This run uses the IHP SG13G2 PDK with a modified .lib file. The gates' delay, capacitance and power values were changed, so the results differ from those of the original IHP SG13G2. The other PDK files (.lef, .gds, wire RC) are unchanged.

[src/rtl/mag_pkg.sv]
`default_nettype none
// +----------------------------------------------------------------------+
// | mag_pkg : shared types and defaults for the magnetron controller     |
// | Rev 1.0 : initial release                                            |
// +----------------------------------------------------------------------+
package mag_pkg;

  localparam int MAG_MAX_SECS = 99;
  localparam int MAG_TIME_W   = 7;

  typedef enum logic [1:0] {
    ST_IDLE  = 2'd0,
    ST_COOK  = 2'd1,
    ST_PAUSE = 2'd2,
    ST_DONE  = 2'd3
  } state_t;

endpackage
`default_nettype wire

[src/rtl/mag_timer.sv]
`default_nettype none
// +----------------------------------------------------------------------+
// | mag_timer : saturating seconds countdown with load, clear and zero   |
// | Rev 1.0 : initial release                                            |
// +----------------------------------------------------------------------+
module mag_timer
  import mag_pkg::*;
#(
  parameter int MAX_SECS = MAG_MAX_SECS,
  parameter int TIME_W   = MAG_TIME_W
) (
  input  logic              clk,
  input  logic              rst_n,
  input  logic              load,
  input  logic [TIME_W-1:0] load_val,
  input  logic              clr,
  input  logic              dec,
  output logic [TIME_W-1:0] count,
  output logic              zero
);

  localparam logic [TIME_W-1:0] c_max = TIME_W'(MAX_SECS);

  logic [TIME_W-1:0] r_count;

  // Clear wins over load; a decrement at zero holds rather than wrapping.
  always_ff @(posedge clk or negedge rst_n) begin
    if (!rst_n) begin
      r_count <= '0;
    end else if (clr) begin
      r_count <= '0;
    end else if (load) begin
      r_count <= (load_val > c_max) ? c_max : load_val;
    end else if (dec && (r_count != '0)) begin
      r_count <= r_count - TIME_W'(1);
    end
  end

  assign count = r_count;
  assign zero  = (r_count == '0);

endmodule
`default_nettype wire

[src/rtl/mag_ctrl.sv]
`default_nettype none
// +----------------------------------------------------------------------+
// | mag_ctrl : microwave cook FSM driving the magnetron SR latch pulses  |
// | Rev 1.0 : initial release                                            |
// +----------------------------------------------------------------------+
module mag_ctrl
  import mag_pkg::*;
#(
  parameter int MAX_SECS = MAG_MAX_SECS,
  parameter int TIME_W   = MAG_TIME_W
) (
  input  logic              clk,
  input  logic              rst_n,
  input  logic              tick_1hz,
  input  logic              load_en,
  input  logic [TIME_W-1:0] load_secs,
  input  logic              start,
  input  logic              stop,
  input  logic              door_closed,
  output logic              set,
  output logic              reset,
  output logic              cooking,
  output logic [TIME_W-1:0] remaining,
  output logic              done
);

  state_t            r_state;
  state_t            w_next;
  logic              w_load;
  logic              w_clr;
  logic              w_dec;
  logic              w_done;
  logic              w_zero;
  logic [TIME_W-1:0] w_remaining;
  logic              r_set;
  logic              r_reset;
  logic              r_cooking;
  logic              r_done;

  mag_timer #(
    .MAX_SECS (MAX_SECS),
    .TIME_W   (TIME_W)
  ) u_timer (
    .clk      (clk),
    .rst_n    (rst_n),
    .load     (w_load),
    .load_val (load_secs),
    .clr      (w_clr),
    .dec      (w_dec),
    .count    (w_remaining),
    .zero     (w_zero)
  );

  always_comb begin
    w_next = r_state;
    w_load = 1'b0;
    w_clr  = 1'b0;
    w_dec  = 1'b0;
    w_done = 1'b0;
    case (r_state)
      ST_IDLE: begin
        // A load in the same cycle as start takes precedence.
        if (load_en) begin
          w_load = 1'b1;
        end else if (start && door_closed && !w_zero) begin
          w_next = ST_COOK;
        end
      end
      ST_COOK: begin
        if (!door_closed || stop) begin
          w_next = ST_PAUSE;
        end else if (tick_1hz) begin
          w_dec = 1'b1;
          if (w_remaining == TIME_W'(1)) begin
            w_next = ST_DONE;
            w_done = 1'b1;
          end
        end
      end
      ST_PAUSE: begin
        if (stop) begin
          w_next = ST_IDLE;
          w_clr  = 1'b1;
        end else if (start && door_closed) begin
          w_next = ST_COOK;
        end
      end
      ST_DONE: begin
        if (load_en) begin
          w_load = 1'b1;
          w_next = ST_IDLE;
        end else if (start || stop) begin
          w_next = ST_IDLE;
        end
      end
      default: begin
        w_next = ST_IDLE;
      end
    endcase
  end

  // Reset holds the latch-clear pulse high so the magnetron is forced off.
  always_ff @(posedge clk or negedge rst_n) begin
    if (!rst_n) begin
      r_state   <= ST_IDLE;
      r_set     <= 1'b0;
      r_reset   <= 1'b1;
      r_cooking <= 1'b0;
      r_done    <= 1'b0;
    end else begin
      r_state   <= w_next;
      r_set     <= (w_next == ST_COOK) && (r_state != ST_COOK);
      r_reset   <= (r_state == ST_COOK) && (w_next != ST_COOK);
      r_cooking <= (w_next == ST_COOK);
      r_done    <= w_done;
    end
  end

  assign set       = r_set;
  assign reset     = r_reset;
  assign cooking   = r_cooking;
  assign done      = r_done;
  assign remaining = w_remaining;

endmodule
`default_nettype wire

[config.mk]
export PLATFORM = ihp-sg13g2
export DESIGN_NAME = mag_ctrl
export DESIGN_NICKNAME = d
export VERILOG_FILES = /design/src/rtl/mag_pkg.sv /design/src/rtl/mag_timer.sv /design/src/rtl/mag_ctrl.sv
export SDC_FILE = /design/constraint.sdc
export NUM_CORES = 1
export LEC_CHECK = 0
export ABC_AREA = 0
export CELL_PAD_IN_SITES_DETAIL_PLACEMENT = 1
export CELL_PAD_IN_SITES_GLOBAL_PLACEMENT = 2
export CORE_MARGIN = 22
export CORE_UTILIZATION = 37
export CTS_CLUSTER_SIZE = 6
export DETAILED_ROUTE_END_ITERATION = 10
export DONT_BUFFER_PORTS = 1
export LIB_FILES = /design/modified/sg13g2_stdcell_typ_1p20V_25C.lib
export PLACE_DENSITY = 0.83
export SKIP_CTS_REPAIR_TIMING = 1
export SLEW_MARGIN = 20
export SYNTH_ARGS = -nofsm -noshare
export SYNTH_HDL_FRONTEND = slang
export SYNTH_SLANG_ARGS = --single-unit
[constraint.sdc]
create_clock -name clk -period 1.68 [get_ports clk]
set_clock_uncertainty 0.2 [all_clocks]
set_input_delay 0.168 -clock clk [delete_from_list [all_inputs] [get_ports clk]]
set_output_delay 0.168 -clock clk [all_outputs]
set_load 0.005 [all_outputs]
[ihp-sg13g2_excerpts/config.mk]
# Excerpt of ihp-sg13g2/config.mk
# A value set with ?= is a default, which the design's own settings replace.
export DONT_USE_CELLS += \
sg13g2_lgcp_1 \
sg13g2_sighold \
sg13g2_slgcp_1 \
sg13g2_dfrbp_2
export CORE_MARGIN ?= 17.5
export PLACE_DENSITY ?= 0.65
export MIN_ROUTING_LAYER    ?= Metal2
export MAX_ROUTING_LAYER    ?= Metal5
[ihp-sg13g2_excerpts/tech.lef]
# Excerpt of ihp-sg13g2/lef/sg13g2_tech.lef
LAYER Metal2
  TYPE ROUTING ;
  DIRECTION VERTICAL ;
  PITCH 0.48 ;
  WIDTH 0.20 ;
END Metal2
LAYER Metal3
  TYPE ROUTING ;
  DIRECTION HORIZONTAL ;
  PITCH 0.42 ;
  WIDTH 0.20 ;
END Metal3
LAYER Metal4
  TYPE ROUTING ;
  DIRECTION VERTICAL ;
  PITCH 0.48 ;
  WIDTH 0.20 ;
END Metal4
LAYER Metal5
  TYPE ROUTING ;
  DIRECTION HORIZONTAL ;
  PITCH 0.42 ;
  WIDTH 0.20 ;
END Metal5
# Excerpt of ihp-sg13g2/lef/sg13g2_stdcell.lef
SITE CoreSite
  CLASS CORE ;
  SIZE 0.48 BY 3.78 ;
END CoreSite
[ihp-sg13g2_excerpts/setRC.tcl]
# Excerpt of ihp-sg13g2/setRC.tcl
# kohm/um and pF/um, for estimates until the routed wires are extracted.
set_layer_rc -layer Metal2 -resistance 2.53519E-03 -capacitance 1.69121E-04
set_layer_rc -layer Metal3 -resistance 1.54329E-03 -capacitance 1.82832E-04
set_layer_rc -layer Metal4 -resistance 6.31424E-04 -capacitance 1.66454E-04
set_layer_rc -layer Metal5 -resistance 6.84051E-04 -capacitance 8.57431E-05
set_wire_rc -signal -resistance 2.07259E-03 -capacitance 1.73072E-04
set_wire_rc -clock -resistance 2.48603E-03 -capacitance 1.44812E-04
[ihp-sg13g2_excerpts/modified/cells.lib]
/* modified .lib: these are not the original PDK's values */
/* An excerpt, not the whole library; the values are the modified ones that the flow read. Cells:
   for some kinds of gate, the type with the most instances after synthesis. It also covers part of
   the worst setup path after layout. Delay tables are given for some arcs of that path, cut to the
   rows and columns near its slews and loads. Where several tables fit an arc's edges, the slowest
   sets its delay; tables that set no delay on this path are left out. Further tables are examples,
   with their first few index points only. Everything else is left out. */
/* /design/modified/sg13g2_stdcell_typ_1p20V_25C.lib (modified) */
library (sg13g2_stdcell_typ_1p20V_25C) {
  delay_model : table_lookup;
  capacitive_load_unit (1,pf);
  leakage_power_unit : "1pW";
  time_unit : "1ns";
  voltage_unit : "1V";
  nom_voltage : 1.2;
  power_lut_template (POWER_7x7ds1) {
    variable_1 : input_transition_time;
    variable_2 : total_output_net_capacitance;
  }
  lu_table_template (TIMING_DELAY_7x7ds1) {
    variable_1 : input_net_transition;
    variable_2 : total_output_net_capacitance;
  }
  power_lut_template (passive_POWER_7x1ds1) {
    variable_1 : input_transition_time;
  }
  cell (sg13g2_a21oi_1) {
    area : 9.072;
    cell_leakage_power : 56.0937;
    pin (Y) {
      direction : "output";
      function : "!((A1*A2)+B1)";
    }
    pin (A1) {
      direction : "input";
      capacitance : 0.00265225;
    }
    pin (A2) {
      direction : "input";
      capacitance : 0.00268355;
    }
    pin (B1) {
      direction : "input";
      capacitance : 0.0025329;
    }
  }
  cell (sg13g2_a22oi_1) {
    area : 10.8486;
    pin (Y) {
      direction : "output";
      function : "!((A1*A2)+(B1*B2))";
      timing () {
        related_pin : "A1";
        timing_sense : negative_unate;
        timing_type : combinational;
        when : "(A2 * B1)";
        cell_rise (TIMING_DELAY_7x7ds1) {
          index_1 ("0.0186, 0.0966");
          index_2 ("0.001, 0.0234, 0.039");
          values ( \
            "0.0821945, 0.282036, 0.419126", \
            "0.124683, 0.332661, 0.470318" \
          );
        }
      }
    }
    pin (A1) {
      direction : "input";
      capacitance : 0.00273118;
    }
    pin (A2) {
      direction : "input";
      capacitance : 0.00272421;
    }
    pin (B1) {
      direction : "input";
      capacitance : 0.00267333;
    }
    pin (B2) {
      direction : "input";
      capacitance : 0.00265354;
    }
  }
  cell (sg13g2_and2_1) {
    area : 9.072;
    cell_leakage_power : 66.0528;
    pin (X) {
      direction : "output";
      function : "(A*B)";
    }
    pin (A) {
      direction : "input";
      capacitance : 0.00241543;
    }
    pin (B) {
      direction : "input";
      capacitance : 0.00240931;
    }
  }
  cell (sg13g2_and3_1) {
    area : 12.7008;
    pin (X) {
      direction : "output";
      function : "(A*B*C)";
      timing () {
        related_pin : "B";
        timing_sense : positive_unate;
        timing_type : combinational;
        cell_fall (TIMING_DELAY_7x7ds1) {
          index_1 ("0.174, 0.3294, 0.6408");
          index_2 ("0.001, 0.0234, 0.039");
          values ( \
            "0.157186, 0.232077, 0.275901", \
            "0.200264, 0.279856, 0.323843", \
            "0.259172, 0.347746, 0.392016" \
          );
        }
      }
    }
    pin (A) {
      direction : "input";
      capacitance : 0.00240893;
    }
    pin (B) {
      direction : "input";
      capacitance : 0.00238869;
    }
    pin (C) {
      direction : "input";
      capacitance : 0.00239636;
    }
  }
  cell (sg13g2_buf_2) {
    area : 9.072;
    pin (X) {
      direction : "output";
      function : "A";
      timing () {
        related_pin : "A";
        timing_sense : positive_unate;
        timing_type : combinational;
        cell_fall (TIMING_DELAY_7x7ds1) {
          index_1 ("0.0186, 0.0966, 0.174");
          index_2 ("0.001, 0.0468, 0.078");
          values ( \
            "0.0940135, 0.188755, 0.242867", \
            "0.149886, 0.246629, 0.300873", \
            "0.18662, 0.286297, 0.340776" \
          );
        }
      }
    }
    pin (A) {
      direction : "input";
      capacitance : 0.00251449;
    }
  }
  cell (sg13g2_buf_8) {
    area : 23.5872;
    cell_leakage_power : 422.541;
    pin (X) {
      direction : "output";
      function : "A";
    }
    pin (A) {
      direction : "input";
      capacitance : 0.00822315;
    }
  }
  cell (sg13g2_dfrbpq_1) {
    area : 48.9888;
    cell_leakage_power : 214.417;
    pin (Q) {
      direction : "output";
      function : "IQ";
    }
    pin (CLK) {
      direction : "input";
      capacitance : 0.00265889;
      internal_power () {
        rise_power (passive_POWER_7x1ds1) {
          index_1 ("0.0186, 0.0966");
          values ( \
            "0.0178958, 0.01727" \
          );
        }
      }
    }
    pin (D) {
      direction : "input";
      capacitance : 0.00136284;
    }
    pin (RESET_B) {
      direction : "input";
      capacitance : 0.00488319;
    }
    ff (IQ,IQN) {
      clear : "RESET_B'";
      clocked_on : "CLK";
      next_state : "D";
    }
  }
  cell (sg13g2_dfrbpq_2) {
    area : 50.8032;
    pin (Q) {
      direction : "output";
      function : "IQ";
      timing () {
        related_pin : "CLK";
        timing_sense : non_unate;
        timing_type : rising_edge;
        cell_fall (TIMING_DELAY_7x7ds1) {
          index_1 ("0.0966, 0.174");
          index_2 ("0.001, 0.0468");
          values ( \
            "0.214592, 0.280008", \
            "0.241172, 0.306583" \
          );
        }
      }
    }
    pin (CLK) {
      direction : "input";
      capacitance : 0.0026679;
    }
    pin (D) {
      direction : "input";
      capacitance : 0.00136635;
    }
    pin (RESET_B) {
      direction : "input";
      capacitance : 0.00492549;
    }
    ff (IQ,IQN) {
      clear : "RESET_B'";
      clocked_on : "CLK";
      next_state : "D";
    }
  }
  cell (sg13g2_inv_1) {
    area : 5.4432;
    cell_leakage_power : 25.8313;
    pin (Y) {
      direction : "output";
      function : "!(A)";
      timing () {
        related_pin : "A";
        timing_sense : negative_unate;
        timing_type : combinational;
        cell_rise (TIMING_DELAY_7x7ds1) {
          index_1 ("0.0186, 0.0966");
          index_2 ("0.001, 0.0234");
          values ( \
            "0.0357826, 0.147721", \
            "0.0693101, 0.221639" \
          );
        }
      }
    }
    pin (A) {
      direction : "input";
      capacitance : 0.00220794;
    }
  }
  cell (sg13g2_mux2_2) {
    area : 19.9584;
    cell_leakage_power : 191.761;
    pin (X) {
      direction : "output";
      function : "(!S*A0)+(S*A1)";
      timing () {
        related_pin : "A0";
        timing_sense : positive_unate;
        timing_type : combinational;
        cell_rise (TIMING_DELAY_7x7ds1) {
          index_1 ("0.0186, 0.0966, 0.174");
          index_2 ("0.001, 0.0468");
          values ( \
            "0.101713, 0.189571", \
            "0.144289, 0.232652", \
            "0.175219, 0.265438" \
          );
        }
      }
    }
    pin (A0) {
      direction : "input";
      capacitance : 0.00263348;
    }
    pin (A1) {
      direction : "input";
      capacitance : 0.00273151;
    }
    pin (S) {
      direction : "input";
      capacitance : 0.00479007;
    }
  }
  cell (sg13g2_nand2_1) {
    area : 7.2576;
    cell_leakage_power : 38.9979;
    pin (Y) {
      direction : "output";
      function : "!(A*B)";
      timing () {
        related_pin : "A";
        timing_sense : negative_unate;
        timing_type : combinational;
        cell_rise (TIMING_DELAY_7x7ds1) {
          index_1 ("0.0186, 0.0966");
          index_2 ("0.001, 0.0234, 0.039");
          values ( \
            "0.0402109, 0.153743, 0.23027", \
            "0.0773589, 0.229238, 0.308495" \
          );
        }
      }
      internal_power () {
        related_pin : "B";
        rise_power (POWER_7x7ds1) {
          index_1 ("0.0186, 0.0966, 0.174");
          index_2 ("0.001, 0.0234");
          values ( \
            "0.00203324, 0.00218702", \
            "0.00187423, 0.00204513", \
            "0.00199549, 0.00198085" \
          );
        }
      }
    }
    pin (A) {
      direction : "input";
      capacitance : 0.00242418;
    }
    pin (B) {
      direction : "input";
      capacitance : 0.00250162;
    }
  }
  cell (sg13g2_nor2_1) {
    area : 7.2576;
    cell_leakage_power : 31.5109;
    pin (Y) {
      direction : "output";
      function : "!(A+B)";
    }
    pin (A) {
      direction : "input";
      capacitance : 0.00231092;
    }
    pin (B) {
      direction : "input";
      capacitance : 0.00221849;
    }
  }
  cell (sg13g2_nor3_2) {
    area : 16.3296;
    pin (Y) {
      direction : "output";
      function : "!(A+B+C)";
      timing () {
        related_pin : "B";
        timing_sense : negative_unate;
        timing_type : combinational;
        cell_rise (TIMING_DELAY_7x7ds1) {
          index_1 ("0.0186, 0.0966");
          index_2 ("0.001, 0.0468");
          values ( \
            "0.0808719, 0.336744", \
            "0.111555, 0.37311" \
          );
        }
      }
    }
    pin (A) {
      direction : "input";
      capacitance : 0.00437736;
    }
    pin (B) {
      direction : "input";
      capacitance : 0.00437137;
    }
    pin (C) {
      direction : "input";
      capacitance : 0.00423461;
    }
  }
  cell (sg13g2_o21ai_1) {
    area : 9.072;
    cell_leakage_power : 48.1232;
    pin (Y) {
      direction : "output";
      function : "!((A1+A2)*B1)";
      timing () {
        related_pin : "B1";
        timing_sense : negative_unate;
        timing_type : combinational;
        when : "(!A1 * A2)";
        cell_fall (TIMING_DELAY_7x7ds1) {
          index_1 ("0.3294, 0.6408");
          index_2 ("0.001, 0.0234");
          values ( \
            "0.0757137, 0.248199", \
            "0.0937456, 0.322518" \
          );
        }
      }
      internal_power () {
        related_pin : "B1";
        rise_power (POWER_7x7ds1) {
          index_1 ("0.0186, 0.0966, 0.174");
          index_2 ("0.001, 0.0234");
          values ( \
            "0.00207137, 0.00269951", \
            "0.00188378, 0.00241082", \
            "0.00206514, 0.0022339" \
          );
        }
      }
    }
    pin (A1) {
      direction : "input";
      capacitance : 0.00236009;
    }
    pin (A2) {
      direction : "input";
      capacitance : 0.00233842;
    }
    pin (B1) {
      direction : "input";
      capacitance : 0.00224674;
    }
  }
  cell (sg13g2_or3_1) {
    area : 12.7008;
    cell_leakage_power : 45.1115;
    pin (X) {
      direction : "output";
      function : "(A+B+C)";
      timing () {
        related_pin : "A";
        timing_sense : positive_unate;
        timing_type : combinational;
        cell_rise (TIMING_DELAY_7x7ds1) {
          index_1 ("0.0186, 0.0966");
          index_2 ("0.001, 0.0234, 0.039");
          values ( \
            "0.0639108, 0.130875, 0.174148", \
            "0.104388, 0.171742, 0.214976" \
          );
        }
      }
    }
    pin (A) {
      direction : "input";
      capacitance : 0.00210133;
    }
    pin (B) {
      direction : "input";
      capacitance : 0.00204738;
    }
    pin (C) {
      direction : "input";
      capacitance : 0.00194649;
    }
  }
  cell (sg13g2_xnor2_1) {
    area : 14.5152;
    cell_leakage_power : 68.1684;
    pin (Y) {
      direction : "output";
      function : "!(A^B)";
      timing () {
        related_pin : "A";
        timing_sense : non_unate;
        timing_type : combinational;
        cell_rise (TIMING_DELAY_7x7ds1) {
          index_1 ("0.0186, 0.0966, 0.174");
          index_2 ("0.001, 0.0234");
          values ( \
            "0.083226, 0.285215", \
            "0.125365, 0.334432", \
            "0.151542, 0.376942" \
          );
        }
      }
    }
    pin (A) {
      direction : "input";
      capacitance : 0.00477852;
    }
    pin (B) {
      direction : "input";
      capacitance : 0.00432506;
    }
  }
}
The following results are with the modified .lib, not the original.
# Word-level counts from Yosys, hierarchy flattened
# Index checks and enable logic that the tools add are counted.
classes:
  addsub: 1
  order_cmp: 1
  n_eq_ne: 7
  mux: 25
  n_reduce_logical: 14
ops:
  columns: ["cell", "count"]
  rows:
  - ["7-bit 2-to-1 mux", 4]
  - ["2-bit 2-to-1 mux", 9]
  - ["1-bit 2-to-1 mux", 11]
  - ["2-bit case mux with 4 select lines", 1]
  - ["7-bit by 1-bit == test with 1-bit output (second input constant)", 1]
  - ["7-bit greater-than comparator (second input constant)", 1]
  - ["7-bit zero test", 1]
  - ["7-bit nonzero test", 1]
  - ["7-bit by 1-bit subtractor with 7-bit output (second input constant)", 1]
  - ["1-bit logical AND", 5]
  - ["2-bit by 1-bit == test with 1-bit output (second input constant)", 2]
  - ["2-bit == test (second input constant)", 2]
  - ["2-bit by 1-bit != test with 1-bit output (second input constant)", 2]
  - ["3-bit nonzero test", 1]
  - ["1-bit zero test", 2]
  - ["2-bit zero test", 1]
  - ["1-bit logical OR", 2]
  - ["2-bit OR reduction", 1]
totals:
  ff_bits: 13
  in_bits: 14
  output_inout_bits: 11
  wordCells: 54

# Longest topological paths before layout
logic_depth:
  ltp_word: 8
  ltp_mapped: 6
  depth_no_buf: 5

# Hierarchy
# From an unflattened synthesis, not the netlist that was laid out.
unflattened:
  cells_unflattened: 92
  area_unflattened_um2: 1404.3
modules_own_cells:
  columns: ["module", "instances", "cells_per_inst", "area_per_inst_um2", "seq_area_each_um2"]
  rows:
  - ["mag_timer", 1, 51, 785.6, 342.9]
  - ["mag_ctrl", 1, 41, 618.7, 293.9]

# Worst setup path before layout
# Ideal clock, no wire load.
synth_path:
  path_type: "reg-to-reg"
  startpoint: "reg r_state[0]"
  endpoint: "reg u_timer.r_count[1] (netlist: u_timer.count[1])"
  setup_time_ns: 0.136
  arrival_ns: 1.194
  required_ns: 1.344
  setup_slack_ns: 0.150
  stages_incl_launch_ff: 6
  n_path_buf: 0
  period_less_slack_ns: 1.530
  cell_sequence: "dfrbpq_1 -> nor2b_2 -> nand3_1 -> o21ai_1 -> nand4_1 -> o21ai_1"
synth_between:
  elab_chain_cells: 5
  word_cells_on_any_way: 12
  classes_between: "eq/ne (3); mux (5); reduce/logical (4)"
synth_lines:
  columns: ["element", "line", "rtl"]
  rows:
  - ["start: declaration", "mag_ctrl.sv:27", "state_t r_state;"]
  - ["start signal: assignment", "mag_ctrl.sv:111", "r_state <= w_next;"]
  - ["2-bit == test or 2-bit zero test (tied branches)", "mag_ctrl.sv:60", "case (r_state)"]
  - ["2-bit OR reduction (no source line)", null, null]
  - ["1-bit 2-to-1 mux", null, null]
  - ["7-bit 2-to-1 mux", "mag_timer.sv:32", "end else if (load) begin"]
  - ["7-bit 2-to-1 mux", "mag_timer.sv:30", "end else if (clr) begin"]
  - ["end signal: assignment", "mag_timer.sv:33", "r_count <= (load_val > c_max) ? c_max : load_val;"]
  - ["end signal: assignment", "mag_timer.sv:35", "r_count <= r_count - TIME_W'(1);"]
  - ["end: declaration", "mag_timer.sv:24", "logic [TIME_W-1:0] r_count;"]
# Several ways; a longest one is shown, not always the timed one.
# A chain may end at the register's enable or synchronous reset.

# Worst setup path after layout
layout_path:
  startpoint: "reg r_state[1]"
  endpoint: "reg u_timer.r_count[5] (netlist: u_timer.count[5])"
# The elaborated chain is that of the path after synthesis.

# Use of the excerpt's cells after synthesis
synth_cells_by_type:
  columns: ["lib_cell", "count", "total_area_um2"]
  rows:
  - ["nand2_1", 14, 101.6]
  - ["dfrbpq_1", 13, 636.9]
  - ["o21ai_1", 13, 117.9]
  - ["nor2_1", 7, 50.8]
  - ["inv_1", 6, 32.7]
  - ["or3_1", 4, 50.8]
  - ["and2_1", 4, 36.3]
  - ["a21oi_1", 3, 27.2]
  - ["xnor2_1", 2, 29.0]
  - ["and3_1", 2, 25.4]
  - ["a22oi_1", 2, 21.7]
  - ["buf_8", 1, 23.6]
  - ["mux2_2", 1, 20.0]
  - ["nor3_2", 1, 16.3]
  - ["other types (11)", 26, 272.2]
  - ["total", 99, 1462.3]

# Cell delays on the worst setup path of the routed design
# Loads are pin plus wire capacitance. Wire resistance can move a delay away from a plain table lookup.
layout_path_start:
  path_type: "reg-to-reg"
  launch_clk_at_ns: 0.2803
layout_path_arcs:
  columns: ["lib_cell", "pins", "edges", "wire_delay_in_ns", "input_transition_ns", "fanout", "load_pF", "cell_delay_ns"]
  rows:
  - ["dfrbpq_2", "CLK -> Q", "rise -> fall", 0.0000, 0.1156, 7, 0.0348, 0.2688]
  - ["buf_2", "A -> X", "fall -> fall", 0.0008, 0.0692, 3, 0.0106, 0.1503]
  - ["and2_1", "B -> X", "fall -> fall", 0.0001, 0.0463, 1, 0.0047, 0.1037]
  - ["a22oi_1", "A1 -> Y", "fall -> rise", 0.0000, 0.0322, 3, 0.0234, 0.2904]
  - ["o21ai_1", "B1 -> Y", "rise -> fall", 0.0008, 0.3420, 5, 0.0198, 0.2231]
  - ["and3_1", "B -> X", "fall -> fall", 0.0003, 0.1911, 1, 0.0056, 0.1775]
  - ["nor3_2", "B -> Y", "fall -> rise", 0.0000, 0.0410, 1, 0.0028, 0.0998]
layout_path_end:
  arrival_ns: 1.5960
  required_ns: 1.6308
  setup_slack_ns: 0.0348

The following results are with the modified .lib, not the original.
==> impl_results.html <==
<table>
<tr><th>Metric</th><th>Value</th></tr>
<tr><th colspan="2">Timing</th></tr>
<tr><td>Post-route minimum period</td><td>1645 ps</td></tr>
<tr><td>Number of hold-slack violations in the final timing report</td><td>0</td></tr>
<tr><td>Relative slew slack</td><td>0.7737</td></tr>
<tr><td>Final-report max-slew violation count</td><td>0</td></tr>
<tr><td>Slack of the critical path</td><td>34.82 ps</td></tr>
<tr><td>Number of max-fanout violations in the final report</td><td>1</td></tr>
<tr><td>Final critical-path share of the clock period</td><td>0.9793</td></tr>
<tr><td>Pin slew with the least headroom to its limit</td><td>567.3 ps</td></tr>
<tr><td>Max Clk Rate</td><td>607.8 MHz</td></tr>
<tr><td>RSZ-0062 raised after global routing</td><td>true</td></tr>
<tr><td>Worst hold slack</td><td>6.639 ps</td></tr>
<tr><td>Setup violators final</td><td>0</td></tr>
<tr><th colspan="2">Outcome</th></tr>
<tr><td>Run status</td><td>complete, but fails checks</td></tr>
<tr><td>Violations in the final reports</td><td>max-fanout violations</td></tr>
<tr><th colspan="2">CTS</th></tr>
<tr><td>TritonCTS clock tree</td><td>done</td></tr>
<tr><td>Root Driver</td><td>buf_2</td></tr>
<tr><td>H-tree level count</td><td>1</td></tr>
<tr><td>Clk slew on worst S/H paths</td><td>120 ps</td></tr>
<tr><td>Clock Path Buffers</td><td>2</td></tr>
<tr><td>Inserted Clock Buffers</td><td>3</td></tr>
<tr><td>Clock insertion delay at the later pin of the skew report</td><td>280 ps</td></tr>
<tr><td>TritonCTS Sinks</td><td>13</td></tr>
<tr><th colspan="2">Synth</th></tr>
<tr><td>Count of distinct cell types in the synthesized netlist</td><td>25</td></tr>
<tr><td>Post-Syn Area</td><td>0.001462 mm^2</td></tr>
<tr><td>Primary flip-flop cell chosen by synthesis mapping</td><td>dfrbpq_1</td></tr>
<tr><td>Post-synthesis cell count</td><td>99</td></tr>
<tr><td>Number of warnings printed during yosys synthesis</td><td>1</td></tr>
<tr><td>Post-synthesis sequential element count</td><td>13</td></tr>
<tr><td>Mean instance size in the synthesized netlist</td><td>14.77 um^2</td></tr>
<tr><td>Syn nets</td><td>113</td></tr>
<tr><td>Portion of the post-synthesis area used by sequential elements</td><td>0.4355</td></tr>
<tr><th colspan="2">Global route</th></tr>
<tr><td>Most heavily used metal layer in global routing</td><td>Metal2</td></tr>
<tr><td>Global-route track usage on Metal3</td><td>0.06201</td></tr>
<tr><td>Total routing resource utilization after global routing</td><td>0.04276</td></tr>
<tr><td>Metal2 Usage GRT</td><td>0.1144</td></tr>
<tr><td>First-pass GRT wire length</td><td>5.155 mm</td></tr>
<tr><td>Via count of the first global-routing pass</td><td>784</td></tr>
<tr><td>Maximum number of pins on one net before global-route repair</td><td>14</td></tr>
<tr><td>Number of antenna violations at the first check in global routing</td><td>0</td></tr>
<tr><td>Gr ovfl total</td><td>0</td></tr>
<tr><td>Global routing usage on Metal4</td><td>0.002216</td></tr>
<tr><th colspan="2">Setup path</th></tr>
<tr><td>Critical path launch point type</td><td>flip-flop</td></tr>
<tr><td>Reg-to-reg endpoint</td><td>u_timer.count[5]</td></tr>
<tr><td>Master of the slowest instance on the critical path</td><td>a22oi_1</td></tr>
<tr><td>Worst r2r src</td><td>r_state[1]</td></tr>
<tr><td>Length in cells of the worst reg-to-reg path</td><td>6</td></tr>
<tr><td>Crit path cell chain</td><td>buf_2 &gt; and2_1 &gt; a22oi_1 &gt; o21ai_1 &gt; and3_1 &gt; nor3_2</td></tr>
<tr><td>Required time of the critical path</td><td>1630 ps</td></tr>
<tr><td>Flop2flop setup slack</td><td>30 ps</td></tr>
<tr><td>Crit Path Category</td><td>flip-flop to flip-flop</td></tr>
<tr><td>Crit path largest cell delay</td><td>290 ps</td></tr>
<tr><td>Worst Setup End Kind</td><td>flip-flop</td></tr>
<tr><td>Crit path max fanout</td><td>7</td></tr>
<tr><td>Critical path origin</td><td>r_state[1]</td></tr>
<tr><td>CP arrival</td><td>1600 ps</td></tr>
<tr><td>Capture point of the worst path</td><td>u_timer.count[5]</td></tr>
<tr><th colspan="2">Floorplanning</th></tr>
<tr><td>Die area</td><td>0.01142 mm^2</td></tr>
<tr><td>I/O pin total</td><td>25</td></tr>
<tr><td>Tap cell instance count</td><td>0</td></tr>
<tr><td>Core footprint</td><td>0.003774 mm^2</td></tr>
<tr><td>Die boundary height</td><td>106.9 um</td></tr>
<tr><td>Std cell rows</td><td>16</td></tr>
<tr><td>Starting density of the core</td><td>0.3875</td></tr>
<tr><td>X dimension of the die</td><td>106.9 um</td></tr>
<tr><th colspan="2">Place</th></tr>
<tr><td>HPWL reported at the end of detailed placement</td><td>2.770 mm</td></tr>
<tr><td>Minimum setup slack after placement</td><td>-49.39 ps</td></tr>
<tr><td>I/O Buffers</td><td>0</td></tr>
<tr><td>Final weighted congestion of routability-driven global placement</td><td>0.5495</td></tr>
<tr><th colspan="2">Power</th></tr>
<tr><td>IR drop worst, VDD</td><td>0.002076 V</td></tr>
<tr><td>Cell Pwr Density</td><td>686.4 mW/mm^2</td></tr>
<tr><td>Leakage power</td><td>57.76 nW</td></tr>
<tr><td>Total power</td><td>1.239 mW</td></tr>
<tr><th colspan="2">Detailed routing</th></tr>
<tr><td>Via density per instance</td><td>6.326</td></tr>
<tr><td>First-pass DRT Iterations</td><td>4</td></tr>
<tr><td>Final routed wirelength across all metal layers</td><td>3.696 mm</td></tr>
<tr><td>Drt drc</td><td>0</td></tr>
<tr><td>Antenna violation net count after detailed routing</td><td>0</td></tr>
<tr><td>DR vias</td><td>816</td></tr>
<tr><td>Average wire per standard cell</td><td>28.65 um</td></tr>
<tr><td>Detailed Route Iter0 Violations</td><td>25</td></tr>
<tr><th colspan="2">Cells and area</th></tr>
<tr><td>FILL cells</td><td>274</td></tr>
<tr><td>Area growth from synthesis to final layout</td><td>23.45%</td></tr>
<tr><td>Commonest non-fill, non-tap cells in the layout</td><td>nand2_1, o21ai_1, dlygate4sd3_1</td></tr>
<tr><td>Final Core Density</td><td>0.4784</td></tr>
<tr><td>Count of inserted antenna diode cells</td><td>0</td></tr>
<tr><td>Number of nets in the final layout</td><td>144</td></tr>
<tr><td>Fraction of final layout cells with drive strength greater than 1</td><td>0.1240</td></tr>
<tr><th colspan="2">Worst hold path</th></tr>
<tr><td>Type of the tightest min-delay check</td><td>input port to flip-flop</td></tr>
<tr><th colspan="2">Job</th></tr>
<tr><td>Number of max-cap violations</td><td>0</td></tr>
</table>
-- metrics by stage --
stage          area [um^2]  TNS, ps  std cells
6_report              1805        0        129
5_1_grt               1805   -310.2        129
3_3_place_gp          1497        0        106
4_1_cts               1533   -257.4        110
3_5_place_dp          1497   -103.3        106
2_1_floorplan         1462        0         99
-- metal layers --
metal	wire length [um]	up-vias
Metal4	72	0
Metal2	2124	380
Metal1	-	418
Metal5	0	-
Metal3	1498	18
-- cells in the mapped netlist (all sizes together), types with 3 or more instances --
| cell | number | area [um^2] |
|---|---|---|
| nor2b | 5 | 52.62 |
| nor4 | 4 | 54.43 |
| nor2 | 7 | 50.80 |
| inv | 6 | 32.66 |
| and2 | 4 | 36.29 |
| nor3 | 6 | 61.69 |
| nand2b | 3 | 27.22 |
| o21ai | 13 | 117.9 |
| nand2 | 14 | 101.6 |
| nand3 | 4 | 36.29 |
| dfrbpq | 13 | 636.9 |
| a21oi | 3 | 27.22 |
| or3 | 4 | 50.80 |
-- worst max-delay path, delay by kind of cell, from the launching register on --
kind / cells / cell delay, ps
and+or+nand+nor: 3 / 380
buffers and inverters: 1 / 150
AOI/OAI and AO/OA: 2 / 510
DFF: 1 / 270
-- state kept, by name (all words and copies together) (netlist names) --
| name | count |
|---|---|
| u_timer.count | 7 |
| r_state | 2 |
| cooking | 1 |
| done | 1 |
| reset | 1 |
| set | 1 |
-- where the power goes --
group          total, mW  switching (mW)  internal, mW
combinational      0.265           0.126         0.139
clock              0.114          0.0641        0.0502
sequential         0.860          0.0439         0.816
-- worst min-delay path by stage --
| stage | startpoint | endpoint | slack [ps] | cells past startpoint |
|---|---|---|---|---|
| after floorplan | rst_n | cooking | 70 | 0 |
| after global placement | rst_n | r_state[0] | 80 | 0 |
| after detailed placement | rst_n | r_state[0] | 80 | 0 |
| after CTS | rst_n | r_state[0] | -230 | 0 |
| after global routing | load_en | set | 10 | 4 |
| final | load_en | u_timer.count[5] | 7 | 3 |
-- cell families after synthesis --
logic type | Yosys count | share of synthesized area
AND/OR/NAND/NOR | 58 | 0.3784
multiplexers | 1 | 0.01365
XOR/XNOR | 2 | 0.01985
flip-flops | 13 | 0.4355
buffers and inverters | 7 | 0.03846
AO/OA/AOI/OAI | 18 | 0.1141
-- final cells by class --
cell class	count	area, um^2	share of cell area
flip-flops and latches	13	640.5	0.3548
inverters	6	32.66	0.01809
clock buffers	4	36.29	0.02010
repair buffers	27	317.5	0.1759
multi-input cells	79	778.4	0.4312
(Power assumes the default switching activity.)
